### config.mk
export PLATFORM = asap7
export DESIGN_NAME = ldpc_row_parity
export DESIGN_NICKNAME = d
export VERILOG_FILES = /design/src/rtl/ldpc_pkg.sv /design/src/rtl/ldpc_row_parity.sv
export SDC_FILE = /design/constraint.sdc
export NUM_CORES = 1
export LEC_CHECK = 0
export ABC_AREA = 1
export ABC_CLOCK_PERIOD_IN_PS = 570
export CORE_UTILIZATION = 60
export CORNER = BC
export DETAILED_ROUTE_END_ITERATION = 16
export DONT_BUFFER_PORTS = 1
export PLACE_DENSITY = 0.84
export SYNTH_ARGS = -nofsm -noshare
export SYNTH_HDL_FRONTEND = slang
export SYNTH_SLANG_ARGS = --single-unit
### constraint.sdc
# times in ps, capacitances in fF
create_clock -name vclk -period 570
set_clock_uncertainty 10 [all_clocks]
set_input_delay 28.5 -clock vclk [all_inputs]
set_output_delay 28.5 -clock vclk [all_outputs]
set_load 5 [all_outputs]
### src/rtl/ldpc_pkg.sv
// ldpc_pkg: shared constants, ROM field layout and FSM state type for the
// LDPC syndrome checker.
//   N           codeword length (variable nodes)
//   M           number of parity checks (rows)
//   DC / DV     row weight / column weight of H
//   IDX_W       width of one column index in the H-position ROM
//   ROM_W       H-position ROM word width
//   COL_POS_LSB start of the five packed column indices in a ROM word
//   ROW_POS_LSB start of the column-to-row map (unused by this block)
package ldpc_pkg;

    localparam int unsigned N     = 100;
    localparam int unsigned M     = 80;
    localparam int unsigned DC    = 5;
    localparam int unsigned DV    = 4;
    localparam int unsigned IDX_W = 8;
    localparam int unsigned ROM_W = 72;

    localparam int unsigned COL_POS_LSB = 0;
    localparam int unsigned ROW_POS_LSB = 40;

    // Width needed to address one of the N bits; also the ROM address width
    // and the width of the unsatisfied-check counter (0..80).
    localparam int unsigned COL_W  = 7;
    localparam int unsigned ADDR_W = 7;
    localparam int unsigned CNT_W  = 7;

    localparam int unsigned SLOTS_W = DC * IDX_W;

    typedef enum logic [1:0] {
        IDLE,
        ISSUE,
        DRAIN,
        DONE
    } state_t;

endpackage

### src/rtl/ldpc_row_parity.sv
// ldpc_row_parity: combinational parity of one H row.
//   bits    in  N        latched hard-decision word, bit k = variable k
//   idx     in  DC*IDX_W packed column indices of the row
//   parity  out 1        XOR of bits at all in-range indices
//   bad     out 1        at least one index was >= N
module ldpc_row_parity
    import ldpc_pkg::*;
(
    input  logic [N-1:0]       bits,
    input  logic [SLOTS_W-1:0] idx,
    output logic               parity,
    output logic               bad
);

    // Out-of-range indices contribute nothing to the parity and only raise bad.
    always_comb begin
        parity = 1'b0;
        bad    = 1'b0;
        for (int s = 0; s < int'(DC); s++) begin
            if (idx[s*IDX_W +: IDX_W] < IDX_W'(N)) begin
                parity = parity ^ bits[idx[s*IDX_W +: COL_W]];
            end else begin
                bad = 1'b1;
            end
        end
    end

endmodule

Yosys cells after proc, flatten, opt, wreduce, memory -nomap -nowiden

Cells that the tools add are included.

Magnitude comparators: 10
Muxes and demuxes: 20
Bitwise logic cells: 4

Operators by type and width:

| operator                                                             | number |
|---|---|
| 7-bit by 8-bit < comparator with 1-bit output, second input constant | 5 |
| 8-bit by 7-bit < comparator with 1-bit output, second input constant | 5 |
| 1-bit binary-select mux with 7-bit select                            | 5 |
| 1-bit 2-to-1 mux                                                     | 15 |
| 1-bit bitwise XOR                                                    | 4 |

Bits in registers: 0
Input bits: 140
Output and inout bits: 2
Word-level logic and storage cells: 34

Longest topological paths before layout

Gate-level depths: netlist (run 1).

Word-level depth: 11
Gate-level depth with buffers: 17
Depth with buffers taken out: 16

Least setup slack after synthesis (run 1)

Ideal clock, no wire load.

Path type: input to output
Start: in idx[17]
End: out parity
Arrival time: 218.9 ps
Required time: 531.5 ps
Setup slack: 312.6 ps
Stages on the path: 15
Path buffers: 2
Cell sequence: BUFx3 -> INVx4 -> BUFx3 -> OA21x2 -> OAI21x1 -> AOI21x1 -> OA21x2 -> NOR2x1 -> NOR2x1 -> NOR2x1 -> OAI21x1 -> XOR2x2 -> INVx1 -> OAI21x1 -> NAND2x2

Longest elaborated chain between the ends: 8
Elaborated cells on any way between the ends: 9
Classes of those cells: 1 x order compare; 5 x mux; 3 x bitwise

Ends and longest elaborated chain:

| item                                      | RTL line              | RTL |
|---|---|---|
| start, declared                           | ldpc_row_parity.sv:10 | `input logic [SLOTS_W-1:0] idx,` |
| 1-bit binary-select mux with 7-bit select | ldpc_row_parity.sv:21 | `parity = parity ^ bits[idx[s*IDX_W +: COL_W]];` |
| 1-bit 2-to-1 mux (implied by the code)    | ldpc_row_parity.sv:21 |  |
| 1-bit bitwise XOR                         | ldpc_row_parity.sv:21 |  |
| 1-bit 2-to-1 mux (*)                      | ldpc_row_parity.sv:20 | `if (idx[s*IDX_W +: IDX_W] < IDX_W'(N)) begin` |
| 1-bit bitwise XOR                         | ldpc_row_parity.sv:21 |  |
| 1-bit 2-to-1 mux (*)                      | ldpc_row_parity.sv:20 |  |
| 1-bit bitwise XOR                         | ldpc_row_parity.sv:21 |  |
| 1-bit 2-to-1 mux (*)                      | ldpc_row_parity.sv:20 |  |
| end, declared                             | ldpc_row_parity.sv:11 | `output logic parity,` |

Every way passes the cells marked *; elsewhere a longest branch is shown, timed or not. The select of a mux whose other input is x is not followed.

Worst setup path after layout (run 1)

Start: in idx[16]
End: out parity

The elaborated chain is that of the path after synthesis.

==> out/metrics.cfg, run 1 <==
[global_routing]
gr-total-overflow = 0
grt_pass1_wl_um = 5670
track_usage_pct = 17.4
grt_max_degree = 80
grt_pass1_vias = 9959

[pwr]
power_density_nw_per_um2 = 2080
ir_drop_mv = 0.480
power_mw = 0.237
p_leak_nw = 60.6

[floorplanning]
die_area_um2 = 265
core_um2 = 199
rows = 52
start_util_pct = 61.3
die_h_um = 16.3
die_w_um = 16.3
io_pins = 142

[drt]
wl_m2_um = 913
wl_m3_um = 1750
first_pass_iters = 5
drt_iter0_markers = 269
routed.top_layer = M6
routed_wl_um = 3910
wl_m4_um = 899
ant_nets = 0
routed-via-count = 11353
wl_per_cell_um = 3.03
via_per_inst = 8.80
drcViolationCount = 0

[yosys]
syn_area_um2 = 122
yosysSeqAreaShare_pct = 0
synth_nets = 1441
synthTopCellsByArea = OAI21x1 (18%), AOI21x1 (15%), NAND2x1 (15%)
yosysUniqueCellTypes = 31
syn_inst = 1301
synth_top_area_share_pct = 18.2
yosys_warnings = 1
synth_area_per_cell_um2 = 0.0939
synth_area_leader_cell = OAI21x1

[sta]
finalSetupTns_ps = 0
rsz0062_at_grt = no
hold_viol_final = 0
post-route-period-util_pct = 60.0
timing.max_slew.rel_slack_pct = 46.9
slew_viol_final = 0
worst_slack_ps = 228
fmax_mhz = 2930
setup_viol = 0
tightest_slew_ps = 170
min_period_ps = 342

[final_layout]
final_layout_size_suffix_gt1_share_pct = 12.8
nets = 1328
stdcell_count = 1290
seq_cells = 0
num-clock-buffers = 0
register_area_um2 = 0
multi_input_area_um2 = 102
final_cell_mix = NAND2x1 (213), OAI21x1 (191), INVx1 (175)
num_antenna_cells = 0
final_common_cell = NAND2x1
synthToLayoutAreaGrowth_pct = -6.78
fillers = 1029
finalCoreUtilization_pct = 57.1

[status]
status = finished clean

[min_path]
hold_path_end = bad
hp-class = in2out
hp-start = idx[23]
hold_depth = 2

[cts]
cts_resized = 0
cts_hold_buf = 0
cts_setup_buffers = 0

[critical_path]
cp_max_fo = 53
startpoint_type = primary input
crit_arrival_ps = 303
endpoint_kind = primary output
worstSetupPathType = in2out
required_ps = 532

[placed_design]
gp_congestion = 0.662
place_inst = 1290
io_buffers = 0
dp_hpwl_um = 3030
dp_slack_ps = 243

[run]
maxCapViolations = 0

==> through the flow <==
stage	cell area, um2	hold slack [ps]
CTS	114	90.3
global placement	114	89.6
floorplan	122	82.5
finish	114	90.3
global route	114	92.0
detailed placement	114	90.2
==> layout make-up <==
cell class / count / area share [%]
Multi-Input combinational cell: 998 / 89.8
Inverter: 188 / 7.52
Tap cell: 104 / 2.66
==> cells in the mapped netlist <==
| cell type | number |
|---|---|
| AND2x2 | 15 |
| AND3x1 | 2 |
| AO21x1 | 111 |
| AO32x1 | 1 |
| AOI211x1 | 12 |
| AOI21x1 | 162 |
| AOI22x1 | 3 |
| BUFx10 | 1 |
| BUFx12f | 4 |
| BUFx2 | 50 |
| BUFx3 | 33 |
| BUFx4f | 11 |
| BUFx5 | 3 |
| BUFx6f | 13 |
| INVx1 | 175 |
| INVx2 | 6 |
| INVx3 | 4 |
| INVx4 | 2 |
| INVx5 | 1 |
| NAND2x1 | 213 |
| NAND2x2 | 1 |
| NAND3x1 | 13 |
| NOR2x1 | 140 |
| NOR3x1 | 3 |
| OA21x2 | 115 |
| OA22x2 | 1 |
| OAI21x1 | 191 |
| OAI22x1 | 7 |
| OR2x2 | 6 |
| OR5x1 | 1 |
| XOR2x2 | 1 |
==> kinds of logic after synthesis <==
kind of cell              count (synthesis)  share of synthesized area, %
AOI/OAI and AO/OA                       603                          54.4
xor gates and xnor gates                  1                         0.131
buffers and inverters                   303                          16.3
and+or+nand+nor                         394                          29.2
==> worst max-delay path: stages <==
cell     delay [ps]
INVx2            69
OA21x2           35
OAI21x1           9
INVx1            10
OAI21x1           8
NAND2x1          13
NOR2x1           10
OAI21x1          11
NOR2x1            9
OAI21x1          10
XOR2x2           25
INVx1            10
OAI21x1          11
NAND2x2          16
==> report_power, final <==
part,internal (mW),total [mW],switching (mW)
clock network,0,0,0
registers,0,0,0
logic,0.0968,0.237,0.140
==> routing by layer <==
| layer | up-vias | track usage (%) |
|---|---|---|
| M1 | 4019 | - |
| M2 | 5729 | 32.7 |
| M3 | 1368 | 33.9 |
| M4 | 229 | 10.5 |
| M5 | 8 | 7.88 |
| M6 | 0 | 0 |
| M7 | - | 0 |
==> worst max path at each step <==
stage	from	to	slack, ps	cells past startpoint
floorplan	idx[17]	parity	313	15
global placement	idx[16]	parity	249	14
detailed placement	idx[16]	parity	243	14
CTS	idx[16]	parity	242	14
global route	idx[16]	parity	224	14
finish	idx[16]	parity	228	14
(Power assumes the default switching activity.)
==> inputs of run 2 (changes only) <==
--- a/config.mk
+++ b/config.mk
@@ -6,12 +6,12 @@
 export NUM_CORES = 1
 export LEC_CHECK = 0
 export ABC_AREA = 1
-export ABC_CLOCK_PERIOD_IN_PS = 570
+export ABC_CLOCK_PERIOD_IN_PS = 300
 export CORE_UTILIZATION = 60
 export CORNER = BC
 export DETAILED_ROUTE_END_ITERATION = 16
 export DONT_BUFFER_PORTS = 1
-export PLACE_DENSITY = 0.84
+export PLACE_DENSITY = 0.87
 export SYNTH_ARGS = -nofsm -noshare
 export SYNTH_HDL_FRONTEND = slang
 export SYNTH_SLANG_ARGS = --single-unit
==> constraint.sdc (replaced) <==
# times in ps, capacitances in fF
create_clock -name vclk -period 300
set_clock_uncertainty 10 [all_clocks]
set_input_delay 15 -clock vclk [all_inputs]
set_output_delay 15 -clock vclk [all_outputs]
set_load 5 [all_outputs]
==> run 2 against run 1 <==
The flow now finishes with violations (negative setup slack). Combinational power rose by 90%. Cell count rose by 0.78%. Power increased by 90%. First-iteration DRC count up 39%. Wire length down 2.9%. Sequential share of layout area unchanged. Critical path depth decreased by 1. Critical endpoint unchanged.
==> out/metrics.cfg, run 2 (synthesis results as in run 1) <==
[status]
status = finished, violations left
violations = negative setup slack

[final_layout]
num_antenna_cells = 0  ; unchanged
final_cell_mix = NAND2x1 (213), OAI21x1 (191), INVx1 (175)
num-clock-buffers = 0  ; unchanged
stdcell_count = 1300  ; +0.78%
register_area_um2 = 0  ; unchanged
final_layout_size_suffix_gt1_share_pct = 13.5  ; +0.73 points
nets = 1338  ; +0.75%
synthToLayoutAreaGrowth_pct = -5.82
finalCoreUtilization_pct = 57.7  ; +0.58 points
seq_cells = 0  ; unchanged
final_common_cell = NAND2x1

[drt]
routed-via-count = 11371  ; +0.16%
drcViolationCount = 0  ; unchanged
ant_nets = 0  ; unchanged
drt_iter0_markers = 374  ; +39%
wl_per_cell_um = 2.92  ; -3.6%
via_per_inst = 8.75  ; -0.61%
first_pass_iters = 4  ; -1
routed_wl_um = 3800  ; -2.9%

[floorplanning]
die_h_um = 16.3  ; unchanged
die_area_um2 = 265  ; unchanged
die_w_um = 16.3  ; unchanged
io_pins = 142  ; unchanged
start_util_pct = 61.3  ; unchanged
rows = 52  ; unchanged
core_um2 = 199  ; unchanged

[critical_path]
cp_max_fo = 79  ; +49%
required_ps = 275  ; -256 ps
worstSetupPathType = in2out
crit_arrival_ps = 280  ; -23 ps
startpoint_type = primary input
endpoint_kind = primary output

[global_routing]
grt_pass1_vias = 9964  ; +0.050%
gr-total-overflow = 0  ; unchanged
grt_max_degree = 80  ; unchanged
grt_pass1_wl_um = 5520  ; -2.7%
track_usage_pct = 16.8  ; -0.54 points

[placed_design]
gp_congestion = 0.677  ; +2.3%
io_buffers = 0  ; unchanged
place_inst = 1300  ; +0.78%
dp_hpwl_um = 3050  ; +0.66%

[cts]
cts_hold_buf = 0  ; unchanged
cts_setup_buffers = 0  ; unchanged
cts_resized = 0  ; unchanged

[sta]
timing.max_slew.rel_slack_pct = 60.4  ; +13 points
hold_viol_final = 0  ; unchanged
worst_slack_ps = -5.10  ; -233 ps
fmax_mhz = 3280
min_period_ps = 305
post-route-period-util_pct = 102
tightest_slew_ps = 127  ; -43.2 ps
rsz0062_at_grt = no
slew_viol_final = 0  ; unchanged
setup_viol = 1  ; +1

[pwr]
ir_drop_mv = 0.775  ; +61%
power_density_nw_per_um2 = 3910  ; +88%
p_leak_nw = 61.6  ; +1.6%

[run]
maxCapViolations = 0  ; unchanged

[min_path]
hp-class = in2out
hold_depth = 2  ; unchanged

run 2: per-stage QoR:
| stage | hold WS [ps] | cell area, um2 | setup TNS (ps) | power [mW] | setup WS, ps |
|---|---|---|---|---|---|
| 4_1_cts | 64.3 | 115 | 0 | 0.442 | 34.5 |
| 6_report | 63.5 | 115 | -5.10 | 0.450 | -5.10 |
| 3_5_place_dp | 64.2 | 115 | 0 | 0.442 | 33.8 |
| 5_1_grt | 66.1 | 115 | 0 | 0.464 | 13.2 |
| 2_1_floorplan | 55.5 | 122 | 0 | 0.511 | 69.6 |
| 3_3_place_gp | 64.4 | 115 | 0 | 0.434 | 38.1 |
run 2: path summary, 6_finish.rpt:
kind	start	endpoint
setup / recovery	idx[0]	parity
hold / removal	idx[23]	bad
run 2: layer usage:
layer  vias up  wire [um]  global-route usage, %
M6          24          9                  0.216
M2        5705        874                   31.8
M7           -         25                   1.13
M4         263        837                   8.74
M5          22        290                   6.86
M1        4039          -                      -
M3        1318       1760                   33.8
run 2: power breakdown:
part / leakage (nW) / internal [mW] / switching [mW]
registers: 0 / 0 / 0
logic: 61.6 / 0.187 / 0.264
clock network: 0 / 0 / 0
run 2: worst max-delay path, stage by stage:
cell and delay (ps):
INVx5 47, OA21x2 31, OAI21x1 9, AOI21x1 12, NOR2x1 15, NOR2x1 10, NOR2x1 12, OAI21x1 19
NAND2x1 10, NOR2x1 14, OAI21x1 10, NAND3x1 17, NAND2x2 14
run 2: cell type report:
cell class,count,area [um2]
Tap cell,104,3.03
Fill cell,952,84.3
Timing Repair Buffer,10,1.17
Inverter,188,8.57
Multi-Input combinational cell,998,102
==> inputs of run 3 (changes only) <==
--- a/config.mk
+++ b/config.mk
@@ -11,6 +11,7 @@
 export CORNER = BC
 export DETAILED_ROUTE_END_ITERATION = 16
 export DONT_BUFFER_PORTS = 1
+export GPL_TIMING_DRIVEN = 0
 export PLACE_DENSITY = 0.87
 export SYNTH_ARGS = -nofsm -noshare
 export SYNTH_HDL_FRONTEND = slang
==> run 3 against run 2 <==
Count of clock-buffer cells in the layout unchanged. Non-clock buffer count up 105. Setup slack gained 45 ps. The run now ends clean. Die area unchanged. Combinational power increased by 30%. Sequential share of layout area is the same. Flip-flop and latch count unchanged. Maximum frequency up 17%. Utilization is 5.1 points higher.
==> out/metrics.cfg, run 3 (synthesis results as in run 1) <==
[sta]
slew_viol_final = 0  ; unchanged
tightest_slew_ps = 68.3  ; -58.5 ps
finalSetupTns_ps = 0  ; +5.10 ps
hold_viol_final = 0  ; unchanged
setup_viol = 0  ; -1
post-route-period-util_pct = 86.6  ; -15 points
fmax_mhz = 3850  ; +17%
timing.max_slew.rel_slack_pct = 78.7  ; +18 points
rsz0062_at_grt = no
worst_slack_ps = 40.1  ; +45.2 ps
min_period_ps = 260  ; -45.2 ps

[critical_path]
max_stage_delay_ps = 26  ; -21 ps
crit_slowest_cell = XOR2x2
cp_max_fo = 10  ; -87%
endpoint_kind = primary output
cp_cell_sequence = BUFx3 -> INVx4 -> BUFx3 -> OA21x2 -> OAI21x1 -> AOI21x1 -> OA21x2 -> NOR2x1 -> NOR2x1 -> NOR2x1 -> OAI21x1 -> XOR2x2 -> INVx1 -> OAI21x1 -> NAND2x2
critPathTopFamily = compound AO/OA/AOI/OAI gates
startpoint_type = primary input
cp_num_buf_inv = 4  ; +3
required_ps = 275  ; about the same
worstSetupPathType = in2out
cp-startpoint = idx[17]
crit_arrival_ps = 235  ; -45 ps

[pwr]
p_switching_mw = 0.362  ; +37%
switching_share_pct = 62.1  ; +3.6 points
combPwrFrac_pct = 100.0  ; about the same
power_mw = 0.583  ; +29%
ir_drop_mv = 1.16  ; +49%
intPower_mw = 0.221  ; +18%
seq_power_share_pct = 0  ; unchanged
power_density_nw_per_um2 = 4650  ; +19%
p_clk_share_pct = 0  ; unchanged
p_leak_nw = 69.2  ; +12%

[drt]
routed-via-count = 12325  ; +8.4%
routed_wl_um = 4470  ; +18%
wl_m4_um = 997  ; +19%
first_pass_iters = 4  ; unchanged
drt_iter0_markers = 317  ; -15%
via_per_inst = 8.77  ; +0.29%
wl_m3_um = 1910  ; +8.3%
wl_per_cell_um = 3.18  ; +8.9%
wl_m2_um = 1070  ; +23%
ant_nets = 0  ; unchanged
drcViolationCount = 0  ; unchanged

[global_routing]
track_usage_pct = 19.7  ; +2.9 points
grt_pass1_vias = 10784  ; +8.2%
grt_pass1_wl_um = 6270  ; +14%
gr-total-overflow = 0  ; unchanged
grt_max_degree = 11  ; -86%

[final_layout]
num-clock-buffers = 0  ; unchanged
num_antenna_cells = 0  ; unchanged
synthToLayoutAreaGrowth_pct = 2.48
register_area_um2 = 0  ; unchanged
nets = 1443  ; +7.8%
final_cell_mix = NAND2x1 (213), OAI21x1 (191), INVx1 (175)
final_common_cell = NAND2x1
seq_cells = 0  ; unchanged
final_layout_size_suffix_gt1_share_pct = 20.5  ; +7.0 points

[min_path]
hp-start = idx[6]
hp-class = in2out
hold_path_end = parity
hold_depth = 5  ; +3

[run]
maxCapViolations = 0  ; unchanged

[placed_design]
io_buffers = 0  ; unchanged
gp_congestion = 0.876  ; +29%
dp_slack_ps = 45.7  ; +11.9 ps
dp_hpwl_um = 3580  ; +18%

[floorplanning]
die_h_um = 16.3  ; unchanged
io_pins = 142  ; unchanged
die_w_um = 16.3  ; unchanged
core_um2 = 199  ; unchanged
rows = 52  ; unchanged
die_area_um2 = 265  ; unchanged
start_util_pct = 61.3  ; unchanged

[status]
status = finished clean

[cts]
cts_resized = 0  ; unchanged
cts_hold_buf = 0  ; unchanged
cts_setup_buffers = 0  ; unchanged

## run 3: cell types whose count changed in the layout (fill, tap and decap cells not counted), sizes merged
cell	change
BUF	+105
## run 3: area by class of cell
type | count | area [um2]
Multi-Input combinational cell | 998 | 102
Inverter | 188 | 8.57
Fill cell | 1096 | 74.2
Tap cell | 104 | 3.03
Buffer | 115 | 11.3
## run 3: routing by layer
layer | vias to the layer above | share of wire (%) | track usage, %
M7 | - | 0.090 | 0.152
M6 | 2 | 0.58 | 0
M5 | 26 | 10 | 10.4
M4 | 434 | 22 | 12.4
M3 | 1564 | 43 | 37.5
M2 | 6050 | 24 | 36.4
M1 | 4249 | - | -
## run 3: how the worst max path moves through the flow
stage / endpoint / slack [ps] / depth (start not counted)
global placement: parity / 49 / 15
finish: parity / 40 / 15
detailed placement: parity / 46 / 15
CTS: parity / 45 / 15
floorplan: parity / 70 / 15
global route: parity / 34 / 15
## run 3: tightest hold or removal path: cells and delay by family
kind | cells | cell delay, ps
AOI/OAI and AO/OA | 2 | 16
and+or+nand+nor | 3 | 28
## run 3: power groups by stage
stage / clock network (mW) / logic [mW] / registers (mW)
global route: 0 / 0.594 / 0
floorplan: 0 / 0.511 / 0
global placement: 0 / 0.561 / 0
finish: 0 / 0.583 / 0
detailed placement: 0 / 0.570 / 0
CTS: 0 / 0.570 / 0
## run 3: per-stage QoR
step                instance area, um2  instances  util [%]  hold slack, ps
global route                       125       1405      62.8            65.0
global placement                   125       1405      62.8            63.9
finish                             125       1405      62.8            65.7
floorplan                          122       1301         -            55.5
detailed placement                 125       1405      62.8            64.0
CTS                                125       1405      62.8            64.0
